This run uses the IHP SG13G2 PDK with a modified .lib file. The gates' delay, capacitance and power values were changed, so the results differ from those of the original IHP SG13G2. The other PDK files (.lef, .gds, wire RC) are unchanged.

## config.mk

```make
export PLATFORM = ihp-sg13g2
export DESIGN_NAME = pipe_stage_elastic
export DESIGN_NICKNAME = d
export VERILOG_FILES = /design/src/rtl/pipe_pkg.sv /design/src/rtl/pipe_stage_elastic.sv
export SDC_FILE = /design/constraint.sdc
export NUM_CORES = 1
export LEC_CHECK = 0
export ABC_CLOCK_PERIOD_IN_PS = 14940
export BUFFER_PORTS_ARGS = -buffer_cell sg13g2_buf_4
export CELL_PAD_IN_SITES_DETAIL_PLACEMENT = 1
export CELL_PAD_IN_SITES_GLOBAL_PLACEMENT = 1
export CORE_UTILIZATION = 25
export DETAILED_ROUTE_END_ITERATION = 8
export LIB_FILES = /design/modified/sg13g2_stdcell_typ_1p20V_25C.lib
export PLACE_DENSITY_LB_ADDON = 0.3
export SYNTH_ARGS = -nofsm -noshare
export SYNTH_HDL_FRONTEND = slang
export SYNTH_SLANG_ARGS = --single-unit
```

## constraint.sdc

```tcl
create_clock -name clk -period 14.94 [get_ports clk]
set_clock_uncertainty 0.2 [all_clocks]
set_input_delay 2.988 -clock clk [delete_from_list [all_inputs] [get_ports clk]]
set_output_delay 2.988 -clock clk [all_outputs]
set_load 0.01 [all_outputs]
```

## src/rtl/pipe_pkg.sv

```systemverilog
// Shared definitions for the pipeline boundary registers: state encoding of the
// elastic stage and the payload bundles carried across each stage boundary.
package pipe_pkg;

    typedef enum logic [1:0] {
        ST_EMPTY = 2'd0,
        ST_FULL  = 2'd1,
        ST_SKID  = 2'd2
    } state_e;

    localparam int XLEN      = 32;
    localparam int REG_IDX_W = 5;

    localparam int ID_CTRL_W  = 14;
    localparam int MEM_CTRL_W = 6;
    localparam int WB_CTRL_W  = 3;

    localparam int IFID_W  = 2 * XLEN;
    localparam int IDEX_W  = ID_CTRL_W + 4 * XLEN + 3 * REG_IDX_W;
    localparam int EXMEM_W = MEM_CTRL_W + 2 * XLEN + REG_IDX_W;
    localparam int MEMWB_W = WB_CTRL_W + XLEN + REG_IDX_W;

    typedef struct packed {
        logic [XLEN-1:0] pc;
        logic [XLEN-1:0] instr;
    } ifid_t;

    typedef struct packed {
        logic [ID_CTRL_W-1:0] ctrl;
        logic [XLEN-1:0]      pc;
        logic [XLEN-1:0]      rs1_val;
        logic [XLEN-1:0]      rs2_val;
        logic [XLEN-1:0]      imm;
        logic [REG_IDX_W-1:0] rd;
        logic [REG_IDX_W-1:0] rs1;
        logic [REG_IDX_W-1:0] rs2;
    } idex_t;

    typedef struct packed {
        logic [MEM_CTRL_W-1:0] ctrl;
        logic [XLEN-1:0]       alu_res;
        logic [XLEN-1:0]       rs2_val;
        logic [REG_IDX_W-1:0]  rd;
    } exmem_t;

    typedef struct packed {
        logic [WB_CTRL_W-1:0] ctrl;
        logic [XLEN-1:0]      wb_data;
        logic [REG_IDX_W-1:0] rd;
    } memwb_t;

    // Field order in each struct defines the bit layout on the wire: first field is the MSBs.
    function automatic logic [IFID_W-1:0] ifid_pack(input ifid_t b);
        return b;
    endfunction

    function automatic ifid_t ifid_unpack(input logic [IFID_W-1:0] v);
        return ifid_t'(v);
    endfunction

    function automatic logic [IDEX_W-1:0] idex_pack(input idex_t b);
        return b;
    endfunction

    function automatic idex_t idex_unpack(input logic [IDEX_W-1:0] v);
        return idex_t'(v);
    endfunction

    function automatic logic [EXMEM_W-1:0] exmem_pack(input exmem_t b);
        return b;
    endfunction

    function automatic exmem_t exmem_unpack(input logic [EXMEM_W-1:0] v);
        return exmem_t'(v);
    endfunction

    function automatic logic [MEMWB_W-1:0] memwb_pack(input memwb_t b);
        return b;
    endfunction

    function automatic memwb_t memwb_unpack(input logic [MEMWB_W-1:0] v);
        return memwb_t'(v);
    endfunction

endpackage

```

## src/rtl/pipe_stage_elastic.sv

```systemverilog
// Elastic valid/ready pipeline register with flush; SKID=1 adds a second entry so
// in_ready can come straight from a flop while still sustaining one transfer per cycle.
module pipe_stage_elastic
    import pipe_pkg::*;
#(
    parameter int DATA_W = 128,
    parameter int SKID   = 1
) (
    input  logic              clk,
    input  logic              rst,
    input  logic              flush,
    input  logic              in_valid,
    output logic              in_ready,
    input  logic [DATA_W-1:0] in_data,
    output logic              out_valid,
    input  logic              out_ready,
    output logic [DATA_W-1:0] out_data,
    output logic [1:0]        occupancy
);

    if (SKID != 0) begin : g_skid
        state_e              state_q, state_d;
        logic [DATA_W-1:0]   main_q, main_d;
        logic [DATA_W-1:0]   skid_q, skid_d;
        logic                in_ready_q, in_ready_d;
        logic                in_fire, out_fire;

        assign in_ready  = in_ready_q;
        assign out_valid = (state_q != ST_EMPTY);
        assign out_data  = main_q;
        assign occupancy = state_q;
        assign in_fire   = in_valid & in_ready_q;
        assign out_fire  = out_valid & out_ready;

        always_comb begin
            // NOTE: every signal this block drives gets a default first, so no path infers a latch.
            state_d = state_q;
            main_d  = main_q;
            skid_d  = skid_q;
            case (state_q)
                ST_EMPTY: begin
                    if (in_fire) begin
                        state_d = ST_FULL;
                        main_d  = in_data;
                    end
                end
                ST_FULL: begin
                    if (in_fire && out_fire) begin
                        main_d = in_data;
                    end else if (in_fire) begin
                        state_d = ST_SKID;
                        skid_d  = in_data;
                    end else if (out_fire) begin
                        state_d = ST_EMPTY;
                    end
                end
                ST_SKID: begin
                    if (out_fire) begin
                        state_d = ST_FULL;
                        main_d  = skid_q;
                    end
                end
                default: state_d = ST_EMPTY;
            endcase
            // Flush only kills the valid state; payload registers keep their contents.
            if (flush) begin
                state_d = ST_EMPTY;
                main_d  = main_q;
                skid_d  = skid_q;
            end
            in_ready_d = (state_d != ST_SKID);
        end

        always_ff @(posedge clk or posedge rst) begin
            // NOTE: sequential state is written with non-blocking assignments only.
            if (rst) begin
                state_q    <= ST_EMPTY;
                main_q     <= '0;
                skid_q     <= '0;
                in_ready_q <= 1'b0;
            end else begin
                state_q    <= state_d;
                main_q     <= main_d;
                skid_q     <= skid_d;
                in_ready_q <= in_ready_d;
            end
        end
    end else begin : g_single
        state_e              state_q, state_d;
        logic [DATA_W-1:0]   main_q, main_d;
        logic                live_q, live_d;
        logic                in_fire, out_fire;

        // live_q holds in_ready low until the first edge after reset releases.
        assign out_valid = (state_q == ST_FULL);
        assign in_ready  = live_q & (~out_valid | out_ready);
        assign out_data  = main_q;
        assign occupancy = state_q;
        assign in_fire   = in_valid & in_ready;
        assign out_fire  = out_valid & out_ready;

        always_comb begin
            state_d = state_q;
            main_d  = main_q;
            live_d  = 1'b1;
            if (in_fire) begin
                state_d = ST_FULL;
                main_d  = in_data;
            end else if (out_fire) begin
                state_d = ST_EMPTY;
            end
            if (flush) begin
                state_d = ST_EMPTY;
                main_d  = main_q;
            end
        end

        always_ff @(posedge clk or posedge rst) begin
            if (rst) begin
                state_q <= ST_EMPTY;
                main_q  <= '0;
                live_q  <= 1'b0;
            end else begin
                state_q <= state_d;
                main_q  <= main_d;
                live_q  <= live_d;
            end
        end
    end

endmodule

```

## ihp-sg13g2_excerpts/config.mk

```make
# Some lines of ihp-sg13g2/config.mk
# A value set with ?= is a default, which the design's own settings replace.
export DONT_USE_CELLS += \
sg13g2_lgcp_1 \
sg13g2_sighold \
sg13g2_slgcp_1 \
sg13g2_dfrbp_2
export MIN_ROUTING_LAYER    ?= Metal2
export MAX_ROUTING_LAYER    ?= Metal5
```

## ihp-sg13g2_excerpts/tech.lef

```lef
# Some lines of ihp-sg13g2/lef/sg13g2_tech.lef
LAYER Metal2
  TYPE ROUTING ;
  DIRECTION VERTICAL ;
  PITCH 0.48 ;
  WIDTH 0.20 ;
END Metal2
LAYER Metal3
  TYPE ROUTING ;
  DIRECTION HORIZONTAL ;
  PITCH 0.42 ;
  WIDTH 0.20 ;
END Metal3
LAYER Metal4
  TYPE ROUTING ;
  DIRECTION VERTICAL ;
  PITCH 0.48 ;
  WIDTH 0.20 ;
END Metal4
LAYER Metal5
  TYPE ROUTING ;
  DIRECTION HORIZONTAL ;
  PITCH 0.42 ;
  WIDTH 0.20 ;
END Metal5
# Some lines of ihp-sg13g2/lef/sg13g2_stdcell.lef
SITE CoreSite
  CLASS CORE ;
  SIZE 0.48 BY 3.78 ;
END CoreSite
```

## ihp-sg13g2_excerpts/setRC.tcl

```tcl
# Some lines of ihp-sg13g2/setRC.tcl
# kohm/um and pF/um, for estimates until the routed wires are extracted.
set_layer_rc -layer Metal2 -resistance 2.53519E-03 -capacitance 1.69121E-04
set_layer_rc -layer Metal3 -resistance 1.54329E-03 -capacitance 1.82832E-04
set_layer_rc -layer Metal4 -resistance 6.31424E-04 -capacitance 1.66454E-04
set_layer_rc -layer Metal5 -resistance 6.84051E-04 -capacitance 8.57431E-05
set_wire_rc -signal -resistance 2.07259E-03 -capacitance 1.73072E-04
set_wire_rc -clock -resistance 2.48603E-03 -capacitance 1.44812E-04
```

## ihp-sg13g2_excerpts/modified/cells.lib

```liberty
/* modified .lib: these are not the original PDK's values */
/* An excerpt, not the whole library; the values are the modified ones that the flow read. Cells:
   for some kinds of gate, the type with the most total area after synthesis (run 1). Some cells of
   the worst setup path after layout (run 1) are included. Delay tables are given for some arcs of
   that path, cut to the rows and columns near its slews and loads. Of an arc's conditions, only
   those that set its delay on the path are kept. The other tables are samples, cut to their first
   index points. Other cells, attributes and tables are omitted. */
/* /design/modified/sg13g2_stdcell_typ_1p20V_25C.lib (modified) */
library (sg13g2_stdcell_typ_1p20V_25C) {
  delay_model : table_lookup;
  capacitive_load_unit (1,pf);
  leakage_power_unit : "1pW";
  time_unit : "1ns";
  voltage_unit : "1V";
  input_threshold_pct_fall : 50;
  input_threshold_pct_rise : 50;
  nom_voltage : 1.2;
  output_threshold_pct_fall : 50;
  output_threshold_pct_rise : 50;
  slew_lower_threshold_pct_fall : 20;
  slew_lower_threshold_pct_rise : 20;
  slew_upper_threshold_pct_fall : 80;
  slew_upper_threshold_pct_rise : 80;
  power_lut_template (POWER_7x7ds1) {
    variable_1 : input_transition_time;
    variable_2 : total_output_net_capacitance;
  }
  lu_table_template (TIMING_DELAY_7x7ds1) {
    variable_1 : input_net_transition;
    variable_2 : total_output_net_capacitance;
  }
  power_lut_template (passive_POWER_7x1ds1) {
    variable_1 : input_transition_time;
  }
  cell (sg13g2_a21o_1) {
    area : 12.7008;
    cell_leakage_power : 337.17;
    pin (X) {
      direction : "output";
      function : "((A1*A2)+B1)";
      timing () {
        related_pin : "A2";
        timing_sense : positive_unate;
        timing_type : combinational;
        when : "!B1";
        cell_rise (TIMING_DELAY_7x7ds1) {
          index_1 ("0.0186, 0.0966");
          index_2 ("0.0234, 0.039");
          values ( \
            "0.217389, 0.278856", \
            "0.264491, 0.325954" \
          );
        }
      }
    }
    pin (A1) {
      direction : "input";
      capacitance : 0.00195666;
    }
    pin (A2) {
      direction : "input";
      capacitance : 0.00202128;
    }
    pin (B1) {
      direction : "input";
      capacitance : 0.00189477;
    }
  }
  cell (sg13g2_buf_16) {
    area : 45.36;
    cell_leakage_power : 2175.06;
    pin (X) {
      direction : "output";
      function : "A";
      internal_power () {
        related_pin : "A";
        rise_power (POWER_7x7ds1) {
          index_1 ("0.0186, 0.0966, 0.174");
          index_2 ("0.001, 0.3744");
          values ( \
            "0.0915594, 0.10189", \
            "0.0901196, 0.0972903", \
            "0.0915863, 0.0957188" \
          );
        }
      }
    }
    pin (A) {
      direction : "input";
      capacitance : 0.0121054;
    }
  }
  cell (sg13g2_buf_4) {
    area : 14.5152;
    pin (X) {
      direction : "output";
      function : "A";
      timing () {
        related_pin : "A";
        timing_sense : positive_unate;
        timing_type : combinational;
        cell_fall (TIMING_DELAY_7x7ds1) {
          index_1 ("0.0186, 0.0966, 0.174");
          index_2 ("0.001, 0.0936, 0.156");
          values ( \
            "0.0711868, 0.144376, 0.184747", \
            "0.113823, 0.188163, 0.228712", \
            "0.141958, 0.218676, 0.259189" \
          );
        }
      }
    }
    pin (A) {
      direction : "input";
      capacitance : 0.00262853;
    }
  }
  cell (sg13g2_dfrbpq_1) {
    area : 48.9888;
    cell_leakage_power : 1010.82;
    pin (Q) {
      direction : "output";
      function : "IQ";
      timing () {
        related_pin : "CLK";
        timing_sense : non_unate;
        timing_type : rising_edge;
        cell_rise (TIMING_DELAY_7x7ds1) {
          index_1 ("0.0186, 0.0966");
          index_2 ("0.001, 0.0234");
          values ( \
            "0.17038, 0.241496", \
            "0.211332, 0.283075" \
          );
        }
      }
    }
    pin (CLK) {
      direction : "input";
      capacitance : 0.00279738;
      internal_power () {
        rise_power (passive_POWER_7x1ds1) {
          index_1 ("0.0186, 0.0966, 0.174");
          values ( \
            "0.0177853, 0.0171634, 0.0172059" \
          );
        }
      }
    }
    pin (D) {
      direction : "input";
      capacitance : 0.00143382;
    }
    pin (RESET_B) {
      direction : "input";
      capacitance : 0.00513753;
    }
    ff (IQ,IQN) {
      clear : "RESET_B'";
      clocked_on : "CLK";
      next_state : "D";
    }
  }
  cell (sg13g2_inv_1) {
    area : 5.4432;
    cell_leakage_power : 93.2447;
    pin (Y) {
      direction : "output";
      function : "!(A)";
      timing () {
        related_pin : "A";
        timing_sense : negative_unate;
        timing_type : combinational;
        cell_rise (TIMING_DELAY_7x7ds1) {
          index_1 ("0.0186, 0.0966");
          index_2 ("0.001, 0.0234");
          values ( \
            "0.0217986, 0.0899907", \
            "0.0422234, 0.135022" \
          );
        }
      }
    }
    pin (A) {
      direction : "input";
      capacitance : 0.00272408;
    }
  }
  cell (sg13g2_mux2_1) {
    area : 18.144;
    cell_leakage_power : 406.459;
    pin (X) {
      direction : "output";
      function : "(!S*A0)+(S*A1)";
      timing () {
        related_pin : "S";
        timing_sense : negative_unate;
        timing_type : combinational;
        when : "(A0 * !A1)";
        cell_fall (TIMING_DELAY_7x7ds1) {
          index_1 ("0.0966, 0.174, 0.3294");
          index_2 ("0.001, 0.0234, 0.039");
          values ( \
            "0.273467, 0.378415, 0.436051", \
            "0.307293, 0.412053, 0.469926", \
            "0.355813, 0.460723, 0.518437" \
          );
        }
      }
      internal_power () {
        related_pin : "S";
        rise_power (POWER_7x7ds1) {
          index_1 ("0.0186, 0.0966");
          index_2 ("0.001, 0.0234");
          values ( \
            "0.00989368, 0.0103085", \
            "0.00979412, 0.0101879" \
          );
        }
      }
    }
    pin (A0) {
      direction : "input";
      capacitance : 0.00250249;
    }
    pin (A1) {
      direction : "input";
      capacitance : 0.00259615;
    }
    pin (S) {
      direction : "input";
      capacitance : 0.00454528;
    }
  }
  cell (sg13g2_nand3_1) {
    area : 9.072;
    pin (Y) {
      direction : "output";
      function : "!(A*B*C)";
      timing () {
        related_pin : "C";
        timing_sense : negative_unate;
        timing_type : combinational;
        cell_rise (TIMING_DELAY_7x7ds1) {
          index_1 ("0.0186, 0.0966");
          index_2 ("0.001, 0.0234");
          values ( \
            "0.0429996, 0.131375", \
            "0.0846024, 0.191241" \
          );
        }
      }
    }
    pin (A) {
      direction : "input";
      capacitance : 0.00239021;
    }
    pin (B) {
      direction : "input";
      capacitance : 0.00249788;
    }
    pin (C) {
      direction : "input";
      capacitance : 0.00247271;
    }
  }
  cell (sg13g2_nand3b_1) {
    area : 12.7008;
    cell_leakage_power : 209.857;
    pin (Y) {
      direction : "output";
      function : "!(!A_N*B*C)";
    }
    pin (A_N) {
      direction : "input";
      capacitance : 0.00184472;
    }
    pin (B) {
      direction : "input";
      capacitance : 0.00246766;
    }
    pin (C) {
      direction : "input";
      capacitance : 0.00248157;
    }
  }
  cell (sg13g2_nor3_1) {
    area : 9.072;
    cell_leakage_power : 103.642;
    pin (Y) {
      direction : "output";
      function : "!(A+B+C)";
      timing () {
        related_pin : "A";
        timing_sense : negative_unate;
        timing_type : combinational;
        cell_rise (TIMING_DELAY_7x7ds1) {
          index_1 ("0.0186, 0.0966");
          index_2 ("0.001, 0.0234, 0.039");
          values ( \
            "0.155069, 0.556716, 0.832527", \
            "0.206727, 0.612028, 0.888703" \
          );
        }
      }
    }
    pin (A) {
      direction : "input";
      capacitance : 0.00237867;
    }
    pin (B) {
      direction : "input";
      capacitance : 0.00238759;
    }
    pin (C) {
      direction : "input";
      capacitance : 0.00229002;
    }
  }
  cell (sg13g2_or2_1) {
    area : 9.072;
    cell_leakage_power : 126.385;
    pin (X) {
      direction : "output";
      function : "(A+B)";
      timing () {
        related_pin : "B";
        timing_sense : positive_unate;
        timing_type : combinational;
        cell_rise (TIMING_DELAY_7x7ds1) {
          index_1 ("0.0186, 0.0966, 0.174");
          index_2 ("0.001, 0.0234, 0.039");
          values ( \
            "0.0981185, 0.221494, 0.302945", \
            "0.162365, 0.287052, 0.368779", \
            "0.202651, 0.328921, 0.410344" \
          );
        }
      }
    }
    pin (A) {
      direction : "input";
      capacitance : 0.00222187;
    }
    pin (B) {
      direction : "input";
      capacitance : 0.00206741;
    }
  }
}
```

The following results are with the modified .lib, not the original.
# Word-level counts from Yosys, hierarchy flattened
# Cells that the tools add are included.
[word_totals] reg_bits=259 elab_cells=31
[classes] eq_ne=6 n_mux=11 bitwise=4 reduce_logical=6
[op_table] op="128-bit two-way mux" n=3
[op_table] op="128-bit one-hot mux with 3 select lines" n=1
[op_table] op="2-bit two-way mux" n=6
[op_table] op="2-bit inequality test (second input constant)" n=4
[op_table] op="2-bit one-hot mux with 3 select lines" n=1
[op_table] op="5-bit AND reduction" n=1
[op_table] op="4-bit AND reduction" n=1
[op_table] op="3-bit nonzero test" n=1
[op_table] op="1-bit AND" n=2
[op_table] op="2-bit by 1-bit equality test with 1-bit output (second input constant)" n=1
[op_table] op="2-bit equality test (second input constant)" n=1
[op_table] op="2-bit zero test" n=1
[op_table] op="1-bit NOT" n=2
[op_table] op="2-bit nonzero test" n=1
[op_table] op="1-bit logical AND" n=1

# Depth between registers and ports, before layout
# Gate-level depths: netlist (run 1).
[depth] ltp_word=8 depth_mapped=8

# Worst setup path after synthesis (run 1)
# OpenSTA, ideal clock, no wires.
[synth_path] path_kind="in2reg" from="in out_ready" to="reg g_skid.main_q[11] (netlist: out_data[11])" arrival_ps=4028 setup_slack_ps=10577 cell_stages=8 path_cell_list="buf_8 -> nand3_1 -> or2_1 -> a21o_1 -> buf_4 -> buf_16 -> buf_16 -> mux2_1"
[synth_between] elab_chain_cells=4 word_cells_on_any_way=5 classes_between="eq/ne (2); bitwise (1); reduce/logical (2)"
[synth_rtl] item="start: declaration" line="pipe_stage_elastic.sv:16" source="input logic out_ready,"
[synth_rtl] item="1-bit AND *" line="pipe_stage_elastic.sv:33" source="assign out_fire = out_valid & out_ready;"
[synth_rtl] item="1-bit logical AND" line="pipe_stage_elastic.sv:48" source="if (in_fire && out_fire) begin"
[synth_rtl] item="2-bit inequality test (no line)"
[synth_rtl] item="5-bit AND reduction (no line) *"
[synth_rtl] item="end signal: assignment" line="pipe_stage_elastic.sv:83" source="main_q <= main_d;"
[synth_rtl] item="end: declaration" line="pipe_stage_elastic.sv:23" source="logic [DATA_W-1:0] main_q, main_d;"
# Mark *: on every way between the ends. The rest lies on a longest branch, timed or not.
# A chain may end at the register's enable or synchronous reset.

# Worst setup path in the final report (run 1)
[layout_path] from="in out_ready" to="reg g_skid.main_q[24] (netlist: out_data[24])"
# The elaborated chain is that of the path after synthesis.

# Cells and area after synthesis (run 1), for the excerpt's cell types
[synth_cell_usage] cell="dfrbpq_1" n=259 total_area_um2=12688.1
[synth_cell_usage] cell="mux2_1" n=384 total_area_um2=6967.3
[synth_cell_usage] cell="buf_16" n=12 total_area_um2=544.3
[synth_cell_usage] cell="buf_4" n=9 total_area_um2=130.6
[synth_cell_usage] cell="a21o_1" n=3 total_area_um2=38.1
[synth_cell_usage] cell="or2_1" n=3 total_area_um2=27.2
[synth_cell_usage] cell="nand3b_1" n=2 total_area_um2=25.4
[synth_cell_usage] cell="inv_1" n=2 total_area_um2=10.9
[synth_cell_usage] cell="nand3_1" n=1 total_area_um2=9.1
[synth_cell_usage] cell="nor3_1" n=1 total_area_um2=9.1
[synth_cell_usage] cell="types not in the excerpt (8)" n=34 total_area_um2=477.2
[synth_cell_usage] cell="total" n=710 total_area_um2=20927.3

# Worst setup path after layout (run 1), arc by arc
# With extracted wires. A load is pins plus wire; the timer also models wire resistance, so a delay can differ from the table's value at that load.
[layout_launch] path_kind="in2reg" port_arrival_ns=2.9880
[layout_arcs] cell="buf_4" pins="A->X" edge_in_out="fall->fall" input_wire_delay_ns=0.0000 input_transition_ns=0.0001 fanout=5 output_load_pF=0.0188 arc_delay_ns=0.0750 out_arrival_ns=3.0630
[layout_arcs] cell="nand3_1" pins="C->Y" edge_in_out="fall->rise" input_wire_delay_ns=0.0003 input_transition_ns=0.0317 fanout=2 output_load_pF=0.0072 arc_delay_ns=0.0752 out_arrival_ns=3.1386
[layout_arcs] cell="or2_1" pins="B->X" edge_in_out="rise->rise" input_wire_delay_ns=0.0001 input_transition_ns=0.0709 fanout=1 output_load_pF=0.0051 arc_delay_ns=0.1638 out_arrival_ns=3.3024
[layout_arcs] cell="a21o_1" pins="A2->X" edge_in_out="rise->rise" input_wire_delay_ns=0.0000 input_transition_ns=0.0639 fanout=7 output_load_pF=0.0376 arc_delay_ns=0.3002 out_arrival_ns=3.6027
[layout_arcs] cell="buf_1" pins="A->X" edge_in_out="rise->rise" input_wire_delay_ns=0.0008 input_transition_ns=0.2244 fanout=8 output_load_pF=0.0474 arc_delay_ns=0.2823 out_arrival_ns=3.8858
[layout_arcs] cell="buf_1" pins="A->X" edge_in_out="rise->rise" input_wire_delay_ns=0.0009 input_transition_ns=0.2259 fanout=8 output_load_pF=0.0443 arc_delay_ns=0.2729 out_arrival_ns=4.1596
[layout_arcs] cell="buf_1" pins="A->X" edge_in_out="rise->rise" input_wire_delay_ns=0.0012 input_transition_ns=0.2120 fanout=8 output_load_pF=0.0504 arc_delay_ns=0.2882 out_arrival_ns=4.4489
[layout_arcs] cell="buf_1" pins="A->X" edge_in_out="rise->rise" input_wire_delay_ns=0.0023 input_transition_ns=0.2398 fanout=5 output_load_pF=0.0267 arc_delay_ns=0.2203 out_arrival_ns=4.6716
[layout_arcs] cell="buf_1" pins="A->X" edge_in_out="rise->rise" input_wire_delay_ns=0.0004 input_transition_ns=0.1321 fanout=8 output_load_pF=0.0499 arc_delay_ns=0.2650 out_arrival_ns=4.9369
[layout_arcs] cell="buf_1" pins="A->X" edge_in_out="rise->rise" input_wire_delay_ns=0.0011 input_transition_ns=0.2370 fanout=8 output_load_pF=0.0498 arc_delay_ns=0.2928 out_arrival_ns=5.2308
[layout_arcs] cell="mux2_1" pins="S->X" edge_in_out="rise->fall" input_wire_delay_ns=0.0008 input_transition_ns=0.2371 fanout=1 output_load_pF=0.0057 arc_delay_ns=0.3489 out_arrival_ns=5.5805
[layout_capture] arrival_ns=5.5806 t_required_ns=14.8845 setup_slack_ns=9.3039

The following results are with the modified .lib, not the original.
==> results.env, run 1 <==
GRT_UTIL_ALL_LAYERS_PCT=5.32
FIN_NETS=1210
YOSYS-TOP-CELLS-AREA='sg13g2_dfrbpq_1, sg13g2_mux2_1, sg13g2_buf_16'
PRECTSSETUPSLACK_NS=8.91
CRITICAL_PATH.TOP_DELAY_FAMILY='buffers and inverters'
SETUP.WORST_PATH.START_CLASS='input pin'
FP.DIEAREA_UM2=105000
HOLDBUFCOUNTCTS=0
POST_SYNTH_NUM_CELL_TYPES=18
GLOBAL_ROUTE.USAGE.METAL3_PCT=9.59
INITIAL_CORE_UTIL_PCT=25.2
REMAINING_DRC_ERRORS=0
SYNTH_AREA_UM2=20900
CTS_TREE='done'
UNREPAIRED_SETUP_ENDPOINTS_AFTER_GLOBAL_ROUTING='false'
TIMING.MAX_SLEW.REL_SLACK_PCT=88.5
TIMING.CRITICAL_PATH.MODE_CELL='sg13g2_buf_1'
TIGHTESTPINTRANSITION_NS=0.289
SYNTH.TOP_CELLS.BY_COUNT='sg13g2_mux2_1, sg13g2_dfrbpq_1, sg13g2_buf_16, sg13g2_buf_2, sg13g2_buf_8'
DRT-PASS1-ITER-COUNT=4
TOTAL_LEAKAGE_POWER_nW=7810
CELLPOWERDENSITY_nW_PER_UM2=115
CORE_UM2=83000
SYNTH_XOR_AREA_SHARE_PCT=0
GROUTE.LAYER.METAL4.USAGE_PCT=0
FLOORPLAN.DIE.HEIGHT_UM=324
CRITICAL_PATH_BUF_INV_COUNT=7
NUM_CTS_BUFFERS=42
GRT-BUSIEST-LAYER='Metal2'
POST_ROUTE_CELLS_DRIVE_ABOVE_1_SHARE_PCT=29.0
SYNTHFLOPTYPE='sg13g2_dfrbpq_1'
FIRST_GLOBAL_VIAS=7974
POSTCTSRESIZEDCELLS=0
SYNTHDOMINANTAREACELLTYPE='sg13g2_dfrbpq_1'
TOTALPOWERFINAL_mW=3.06
POST_DRT_WL_PER_CELL_UM=39.1
GRT_START_MAX_NET_PINS=9
CLOCKROOTBUFFER='sg13g2_buf_16'
FINISH.UTILIZATION_PCT=32.2
INSERTION_DELAY_NS=0.29
SYNTH_SIMPLE_GATE_AREA_SHARE_PCT=0.598
FIRST_PASS_GRT_WIRE_LENGTH_UM=63900
SYNTH-WARNING-COUNT=1
HTREEDEPTH=3
CRITPATHCAPTURETYPE='flop'
FMAX_GHz=0.177
MAXSLEWVIOLCOUNT=0
CPMAXSTAGEDELAYCELL='sg13g2_mux2_1'
ROUTED_VIA_DENSITY=6.12
SYNTH_SEQ_CELLS=259
CRITICAL_PATH_MAXIMUM_FANOUT=8
FIN_SETUP_TNS_NS=0
POST-SYNTH-TOP-AREA-FRACTION_PCT=60.6
BUFFER_PORTS.INSERTED=264
DOMINANT_COMBINATIONAL_CELL_FAMILY_BY_AREA_AFTER_SYNTHESIS='multiplexers'
CP_SLOWEST_STAGE_DELAY_NS=0.35
POSTROUTEANTENNANETS=0
CRITICAL_PATH_DEPTH=11
ANTENNA_CELLS_INSERTED=0
PLACE_CONGESTION=0.541
SYNTH_MOST_COMMON_CELL='sg13g2_mux2_1'
DETAIL_ROUTE.ITER0.VIOLATIONS=128
WORST_EP_REQUIRED_TIME_NS=14.88
HOLD_VIOL=0
REG2REG_DEPTH=10
FILLER_CELL_COUNT_IN_THE_FINAL_LAYOUT=5400
PEAK_IR_DROP_ON_THE_VDD_NETWORK_mV=0.860
CTS_SINKS=259
POSTLAYOUTSETUPSLACKWORST_NS=9.30
CTS.CLK_SLEW.WORST_PATHS_NS=0.03
CAP_VIOLATIONS=0
GLOBAL_ROUTE.USAGE.METAL2_PCT=11.9
HOLD_PATH_DEPTH=1
DESIGN.PORTCOUNT=265
HP-CLASS='reg2reg'
AREA.GROWTH.SYNTH_TO_FINAL_PCT=27.7
SETUP_VIOL_COUNT_FINAL=0
MAX_FANOUT_VIOLATION_COUNT=0
CRIT_PATH_CELL_TRACE='buf_4, nand3_1, or2_1, a21o_1, buf_1, buf_1, buf_1, buf_1, buf_1, buf_1, mux2_1'
SYNTH_SEQUENTIAL_AREA_RATIO_PCT=60.6
GRT-OVFL-TOTAL=0
ANTENNA_FOUND_INITIAL=0
MAX-CLOCK-PATH-BUFFERS=3
SYNTH_COMPOUND_AREA_SHARE_PCT=0.225
STATUS='finished, final reports clean'
WIRELENGTH_UM=42300
SYN_INST=710
VIAS=6628
AVGSYNTHCELLAREA_UM2=29.5
FINALCRITPERIODSHARE_PCT=37.7
N_TAP_CELL=0
SETUP.WORST_PATH.CLASS='in2reg'
SYNTH_FP_NETS=843
LAYOUT_MIN_CYCLE_TIME_NS=5.64
CTS_POST_SETUP_BUFFERS_INSERTED=0
FLOORPLAN.DIE.WIDTH_UM=324
SYNTH_MUX_AREA_SHARE_PCT=33.3
DP_HPWL_UM=33400
ROW_COUNT=76
WORST-ENDPOINT-ARRIVAL_NS=5.58
[cells in the final DEF, fill, tap and decap left out]
cell / count
sg13g2_inv_1: 2
sg13g2_buf_1: 107
sg13g2_or2_1: 3
sg13g2_buf_4: 264
sg13g2_nand2b_1: 2
sg13g2_dfrbpq_1: 259
sg13g2_a21oi_1: 1
sg13g2_nor2_1: 1
sg13g2_or4_1: 1
sg13g2_nand3b_1: 2
sg13g2_buf_16: 50
sg13g2_mux2_1: 384
sg13g2_nand3_1: 1
sg13g2_nor3_1: 1
sg13g2_nand2_1: 2
sg13g2_a21o_1: 3
[worst paths after layout]
kind | from | endpoint | slack (ns)
min | out_data[104] | out_data[104] | 0.20
min reg2reg | out_data[104] | out_data[104] | 0.20
min in group asynchronous | rst | out_data[115] | 2.88
max in group asynchronous | rst | out_data[52] | 9.89
max | out_ready | out_data[24] | 9.30
max reg2reg | occupancy[1] | out_data[24] | 11.77
[area by class of cell]
cell class	count	area, um2	share of cell area, %
flip-flops and latches	259	12700	47.5
inverters	2	10.9	0.0407
clock buffers	50	2270	8.49
multi-input cells	401	7140	26.7
repair buffers	371	4610	17.3
[metal layers]
layer | routed length, um | vias to the layer above | part of all wire, %
Metal2 | 21000 | 3120 | 50
Metal3 | 21300 | 4 | 50
Metal5 | 0 | - | 0
Metal1 | - | 3504 | -
Metal4 | 31 | 0 | 0.073
[cell families (layout without fill, tap and decap cells)]
family,after synthesis,in the layout
AND/OR/NAND/NOR,13,13
flip-flops,259,259
multiplexers,384,384
buffers and inverters,50,423
AO/OA/AOI/OAI,4,4
[sequential cells by signal, indices dropped and copies added (netlist names)]
register,flops
out_data,128
g_skid.skid_q,128
in_ready,1
occupancy,2
[where the power goes]
part / internal (mW) / switching [mW]
Sequential: 1.88 / 0.0570
Clock: 0.607 / 0.200
Combinational: 0.222 / 0.0916
[per-stage QoR]
| stage | hold slack [ns] | cells | cell area (um2) |
|---|---|---|---|
| 2_1_floorplan | 0.176 | 710 | 20900 |
| 3_5_place_dp | 0.194 | 1033 | 24400 |
| 4_1_cts | 0.207 | 1083 | 26700 |
| 5_1_grt | 0.214 | 1083 | 26700 |
| 3_3_place_gp | 0.191 | 1033 | 24400 |
| 6_report | 0.201 | 1083 | 26700 |
Note: power is estimated with default switching activity, not from simulation.
==> inputs of run 2 (changes only) <==
Settings changed: ABC_CLOCK_PERIOD_IN_PS 14940 to 4700.
Clock period 14.94 ns to 4.7 ns, I/O delays scaled along.
The following results are with the modified .lib, not the original.
==> results.env, run 2 (synthesis gave the netlist of run 1 again) <==
CTS_POST_SETUP_BUFFERS_INSERTED=0  # unchanged
GRT_START_MAX_NET_PINS=9  # unchanged
GRT_UTIL_ALL_LAYERS_PCT=5.32  # about the same
POSTROUTEANTENNANETS=0  # unchanged
MAXSLEWVIOLCOUNT=0  # unchanged
INITIAL_CORE_UTIL_PCT=25.2  # unchanged
WIRELENGTH_UM=42600  # was 42,300 um
CRITPATHCAPTURETYPE='flop'  # unchanged
CRITICAL_PATH_MAXIMUM_FANOUT=8  # unchanged
FMAX_GHz=0.363
GRT-OVFL-TOTAL=0  # unchanged
SETUP.WORST_PATH.START_CLASS='input pin'  # unchanged
SETUP.WORST_PATH.CLASS='in2reg'  # unchanged
DETAIL_ROUTE.ITER0.VIOLATIONS=172  # was 128
UNREPAIRED_SETUP_ENDPOINTS_AFTER_GLOBAL_ROUTING='false'  # unchanged
CLOCKROOTBUFFER='sg13g2_buf_16'  # unchanged
FIRST_GLOBAL_VIAS=7998  # was 7,974
PEAK_IR_DROP_ON_THE_VDD_NETWORK_mV=2.56  # was 0.860 mV
TIMING.MAX_SLEW.REL_SLACK_PCT=75.3  # was 88.5%
LAYOUT_MIN_CYCLE_TIME_NS=2.76
HOLDBUFCOUNTCTS=0  # unchanged
TIGHTESTPINTRANSITION_NS=0.619  # was 0.289 ns
AREA.GROWTH.SYNTH_TO_FINAL_PCT=27.8  # was 27.7%
PLACE_CONGESTION=0.541  # about the same
FILLER_CELL_COUNT_IN_THE_FINAL_LAYOUT=5439  # was 5,400
HOLD_VIOL=0  # unchanged
CAP_VIOLATIONS=0  # unchanged
FLOORPLAN.DIE.HEIGHT_UM=324  # unchanged
NUM_CTS_BUFFERS=42  # unchanged
HTREEDEPTH=3  # unchanged
SETUP_VIOL_COUNT_FINAL=0  # unchanged
COMMONEST_CELLS_AFTER_ROUTING_FILL_AND_TAPS_ASIDE='sg13g2_mux2_1, sg13g2_buf_4, sg13g2_dfrbpq_1'  # unchanged
REG2REG_DEPTH=7  # was 10
DESIGN.PORTCOUNT=265  # unchanged
FIRST_PASS_GRT_WIRE_LENGTH_UM=63800  # was 63,900 um
FLOORPLAN.DIE.WIDTH_UM=324  # unchanged
CELLPOWERDENSITY_nW_PER_UM2=363  # was 115 nW/um2
VIAS=6620  # was 6,628
HP-CLASS='reg2reg'  # unchanged
FIN_SETUP_TNS_NS=0  # unchanged
WORST_EP_REQUIRED_TIME_NS=4.65  # was 14.88 ns
MAX_FANOUT_VIOLATION_COUNT=0  # unchanged
POST_DRT_WL_PER_CELL_UM=39.1  # about the same
DP_HPWL_UM=33700  # was 33,400 um
STATUS='finished, final reports clean'  # unchanged
FP.DIEAREA_UM2=105000  # unchanged
POST-ROUTE-CELL-AREA_UM2=26800  # was 26,700 um2
FINALCRITPERIODSHARE_PCT=58.7
ANTENNA_CELLS_INSERTED=0  # unchanged
BUFFER_PORTS.INSERTED=264  # unchanged
ROUTED_VIA_DENSITY=6.08  # was 6.12
CTS_TREE='done'  # unchanged
MAX-CLOCK-PATH-BUFFERS=3  # unchanged
POSTCTSRESIZEDCELLS=0  # unchanged
MULTI_INPUT_AREA_UM2=7140  # unchanged
ANTENNA_FOUND_INITIAL=0  # unchanged
POST_ROUTE_CELLS_DRIVE_ABOVE_1_SHARE_PCT=29.1  # was 29.0%
INSERTION_DELAY_NS=0.29  # about the same
MOST_COMMON_CELL_AFTER_LAYOUT_FILL_AND_TAPS_ASIDE='sg13g2_mux2_1'  # unchanged
WORST-ENDPOINT-ARRIVAL_NS=2.71  # was 5.58 ns
DRT-PASS1-ITER-COUNT=4  # unchanged
FIN_NETS=1214  # was 1,210
ROW_COUNT=76  # unchanged
AREA_TAKEN_BY_FLIP_FLOPS_AND_LATCHES_UM2=12700  # unchanged
HOLD_PATH_DEPTH=1  # unchanged
CTS.CLK_SLEW.WORST_PATHS_NS=0.03  # about the same
N_TAP_CELL=0  # unchanged
TOTAL_LEAKAGE_POWER_nW=7790  # was 7810 nW
CTS_SINKS=259  # unchanged
REMAINING_DRC_ERRORS=0  # unchanged
DETAILED_PLACE.AREA_UM2=24500  # was 24,400 um2
CORE_UM2=83000  # unchanged
## run 2: cell count changes in the layout (fill, tap and decap cells not counted), sizes merged
cell,previous run,this run
buf,421,425
inv,2,3
## run 2: worst max-delay path, stage by stage
cell and delay (ns):
sg13g2_buf_4 0.08, sg13g2_nand3_1 0.07, sg13g2_or2_1 0.16, sg13g2_a21o_1 0.34, sg13g2_buf_1 0.30, sg13g2_buf_1 0.23
sg13g2_buf_1 0.27, sg13g2_mux2_1 0.33
## run 2: cell type report
class	count	share of cell area, %
Clock buffer	50	8.48
Clock inverter	1	0.0203
Inverter	2	0.0475
Multi-Input combinational cell	401	26.7
Sequential cell	259	47.4
Timing Repair Buffer	375	17.3
## run 2: per-stage QoR
| stage | utilization, % | cells | setup WS (ns) | power [mW] | hold WS (ns) |
|---|---|---|---|---|---|
| after floorplan | - | 710 | 0.930 | 6.70 | 0.176 |
| after global placement | 29.5 | 1037 | 1.55 | 7.20 | 0.192 |
| after detailed placement | 29.5 | 1037 | 1.50 | 7.21 | 0.193 |
| after CTS | 32.2 | 1088 | 1.80 | 9.78 | 0.207 |
| after global routing | 32.2 | 1088 | 1.70 | 9.96 | 0.215 |
| final | 32.2 | 1088 | 1.94 | 9.72 | 0.201 |
## run 2: worst paths after layout
check,slack (ns),to,from
setup / recovery,1.94,out_data[36],out_ready
hold / removal,0.20,g_skid.skid_q[56],g_skid.skid_q[56]
setup reg to reg,2.15,out_data[20],occupancy[1]
hold reg to reg,0.20,g_skid.skid_q[56],g_skid.skid_q[56]
max in group asynchronous,2.33,out_data[54],rst
min in group asynchronous,0.77,g_skid.skid_q[123],rst
## run 2: per-layer routing
| metal | vias to the layer above | global-route usage [%] | part of all wire, % | wire length, um |
|---|---|---|---|---|
| Metal1 | 3526 | - | - | - |
| Metal2 | 3089 | 11.8 | 50 | 21100 |
| Metal3 | 5 | 9.65 | 50 | 21400 |
| Metal4 | 0 | 0 | 0.049 | 21 |
| Metal5 | - | 0 | 0 | 0 |
## run 2: power breakdown
part           switching (mW)  total [mW]  internal (mW)
logic                   0.284       0.991          0.706
clock network           0.639        2.58           1.93
registers               0.184        6.15           5.96
==> inputs of run 3 (changes only) <==
Settings changed: ABC_CLOCK_PERIOD_IN_PS 4700 to 2780.
Clock period 4.7 ns to 2.78 ns, I/O delays scaled along.
The following results are with the modified .lib, not the original.
==> results.env, run 3 (synthesis gave the netlist of run 1 again) <==
BUFFER_PORTS.INSERTED=264  # unchanged
SETUP_VIOL_COUNT_FINAL=0  # unchanged
HP-CLASS='reg2reg'  # unchanged
N_TAP_CELL=0  # unchanged
CRITICAL_PATH_MAXIMUM_FANOUT=8  # unchanged
INITIAL_CORE_UTIL_PCT=25.2  # unchanged
CPMAXSTAGEDELAYCELL='sg13g2_mux2_1'  # was sg13g2_a21o_1
COMMONEST_CELLS_AFTER_ROUTING_FILL_AND_TAPS_ASIDE='sg13g2_mux2_1, sg13g2_buf_4, sg13g2_dfrbpq_1'  # unchanged
CTS.CLK_SLEW.WORST_PATHS_NS=0.03  # about the same
PEAK_IR_DROP_ON_THE_VDD_NETWORK_mV=7.64  # was 2.56 mV
LAYOUT_MIN_CYCLE_TIME_NS=2.18
FMAX_GHz=0.458
CELLPOWERDENSITY_nW_PER_UM2=612  # was 363 nW/um2
TIGHTESTPINTRANSITION_NS=0.332  # was 0.619 ns
DETAIL_ROUTE.ITER0.VIOLATIONS=155  # was 172
DESIGN.PORTCOUNT=265  # unchanged
CTS_SINKS=259  # unchanged
GRT_UTIL_ALL_LAYERS_PCT=5.40  # was 5.32%
HOLDBUFCOUNTCTS=0  # unchanged
FIN_NETS=1224  # was 1,214
COMBPWRFRAC_PCT=10.2  # about the same
HOLD_VIOL=0  # unchanged
POSTCTSRESIZEDCELLS=0  # unchanged
FILLER_CELL_COUNT_IN_THE_FINAL_LAYOUT=5420  # was 5,439
FIRST_GLOBAL_VIAS=8099  # was 7,998
ROUTED_VIA_DENSITY=6.13  # was 6.08
TOP_LAYER='Metal4'  # unchanged
FP.DIEAREA_UM2=105000  # unchanged
WORST_EP_REQUIRED_TIME_NS=2.73  # was 4.65 ns
CRITICAL_PATH_BUF_INV_COUNT=4  # unchanged
NUM_CTS_BUFFERS=42  # unchanged
CRITPATHCAPTURETYPE='flop'  # unchanged
ROW_COUNT=76  # unchanged
FINALCRITPERIODSHARE_PCT=78.5
PLACE_CONGESTION=0.544  # was 0.541
CP_SLOWEST_STAGE_DELAY_NS=0.26  # was 0.34 ns
STATUS='finished, final reports clean'  # unchanged
CLOCKROOTBUFFER='sg13g2_buf_16'  # unchanged
POST_ROUTE_CELLS_DRIVE_ABOVE_1_SHARE_PCT=30.6  # was 29.1%
MOST_COMMON_CELL_AFTER_LAYOUT_FILL_AND_TAPS_ASIDE='sg13g2_mux2_1'  # unchanged
CRITICAL_PATH.TOP_DELAY_FAMILY='buffers and inverters'  # unchanged
WORST-ENDPOINT-ARRIVAL_NS=2.13  # was 2.71 ns
AREA.GROWTH.SYNTH_TO_FINAL_PCT=28.4  # was 27.8%
CLOCK_POWER_SHARE_PCT=26.5  # about the same
GRT_START_MAX_NET_PINS=9  # unchanged
TIMING.MAX_SLEW.REL_SLACK_PCT=86.8  # was 75.3%
UNREPAIRED_SETUP_ENDPOINTS_AFTER_GLOBAL_ROUTING='false'  # unchanged
WIRELENGTH_UM=43000  # was 42,600 um
POSTROUTEANTENNANETS=0  # unchanged
CORE_UM2=83000  # unchanged
VIAS=6731  # was 6,620
FLOORPLAN.DIE.WIDTH_UM=324  # unchanged
WL_METAL2_UM=21600  # was 21,100 um
REMAINING_DRC_ERRORS=0  # unchanged
GRT-OVFL-TOTAL=0  # unchanged
TOTALPOWERFINAL_mW=16.4  # was 9.72 mW
MAX-CLOCK-PATH-BUFFERS=3  # unchanged
POST_DRT_WL_PER_CELL_UM=39.1  # about the same
FIN_SETUP_TNS_NS=0  # unchanged
DR_WL_METAL4_UM=15  # was 21 um
HTREEDEPTH=3  # unchanged
INSERTION_DELAY_NS=0.29  # about the same
DP_HPWL_UM=33900  # was 33,700 um
CRIT_PATH_CELL_TRACE='buf_4, nand3_1, or2_1, a21o_1, buf_2, buf_1, buf_1, mux2_1'  # was buf_4, nand3_1, or2_1, a21o_1, buf_1, buf_1, buf_1, mux2_1
WL_METAL3_UM=21400  # about the same
FIRST_PASS_GRT_WIRE_LENGTH_UM=64600  # was 63,800 um
TIMING.CRITICAL_PATH.MODE_CELL='sg13g2_buf_1'  # unchanged
FLOORPLAN.DIE.HEIGHT_UM=324  # unchanged
SETUP.WORST_PATH.START_CLASS='input pin'  # unchanged
MAX_FANOUT_VIOLATION_COUNT=0  # unchanged
SETUP.WORST_PATH.CLASS='in2reg'  # unchanged
INTERNAL_POWER_mW=14.5  # was 8.60 mW
TOTAL_LEAKAGE_POWER_nW=7780  # was 7790 nW
ANTENNA_CELLS_INSERTED=0  # unchanged
CTS_POST_SETUP_BUFFERS_INSERTED=0  # unchanged
SWITCHINGPOWER_mW=1.88  # was 1.11 mW
CAP_VIOLATIONS=0  # unchanged
POWER.SWITCHING_FRACTION_PCT=11.5  # was 11.4%
CTS_TREE='done'  # unchanged
ANTENNA_FOUND_INITIAL=0  # unchanged
PWR-SHARE-SEQ_PCT=63.3  # about the same
MAXSLEWVIOLCOUNT=0  # unchanged
DRT-PASS1-ITER-COUNT=4  # unchanged
run 3: changes by cell type in the layout (fill, tap and decap cells not counted):
cell          previous run  this run
sg13g2_inv_2             1         0
sg13g2_inv_4             0         1
sg13g2_buf_1           109       100
sg13g2_buf_2             2        21
run 3: metal layers:
| layer | track usage (%) | vias up |
|---|---|---|
| Metal5 | 0 | - |
| Metal4 | 0 | 0 |
| Metal3 | 9.76 | 8 |
| Metal2 | 12.0 | 3171 |
| Metal1 | - | 3552 |
run 3: per-stage QoR:
| stage | hold WS [ns] | instance area (um2) | utilization (%) | std cells | setup slack, ns |
|---|---|---|---|---|---|
| finish | 0.202 | 26900 | 32.4 | 1098 | 0.596 |
| global route | 0.177 | 26900 | 32.4 | 1098 | 0.408 |
| CTS | 0.188 | 26900 | 32.4 | 1098 | 0.550 |
| detailed placement | 0.194 | 24600 | 29.6 | 1047 | 0.234 |
| global placement | 0.192 | 24600 | 29.6 | 1047 | 0.282 |
| floorplan | 0.176 | 20900 | - | 710 | 0.563 |
run 3: final cells by class:
cell class                      count  area, um2  share of cell area [%]
Clock buffer                       50       2270                    8.44
Clock inverter                      1       5.44                  0.0203
Inverter                            2       16.3                  0.0608
Multi-Input combinational cell    401       7140                    26.6
Sequential cell                   259      12700                    47.2
Timing Repair Buffer              385       4750                    17.7
run 3: worst paths after layout:
kind	slack, ns	start	end	depth (start not counted)
max	0.60	out_ready	out_data[19]	8
min reg2reg	0.20	out_data[83]	out_data[83]	1
min	0.20	out_data[83]	out_data[83]	1
max reg2reg	0.64	occupancy[0]	out_data[85]	6
max in group asynchronous	1.15	rst	out_data[24]	5
min in group asynchronous	0.32	rst	out_data[9]	2
run 3: power groups by stage:
| stage | logic (mW) | registers, mW | clock network, mW |
|---|---|---|---|
| after CTS | 1.72 | 10.4 | 4.42 |
| after floorplan | 0.833 | 10.5 | 0 |
| after detailed placement | 1.72 | 10.5 | 0 |
| after global routing | 1.82 | 10.5 | 4.56 |
| final | 1.68 | 10.4 | 4.35 |
| after global placement | 1.70 | 10.5 | 0 |
run 3: worst reg2reg max path, stage delays in order, from the launching register on:
cell,delay (ns)
sg13g2_dfrbpq_1,0.25
sg13g2_nand2b_1,0.27
sg13g2_buf_2,0.24
sg13g2_buf_1,0.21
sg13g2_buf_1,0.29
sg13g2_mux2_1,0.35
sg13g2_mux2_1,0.19
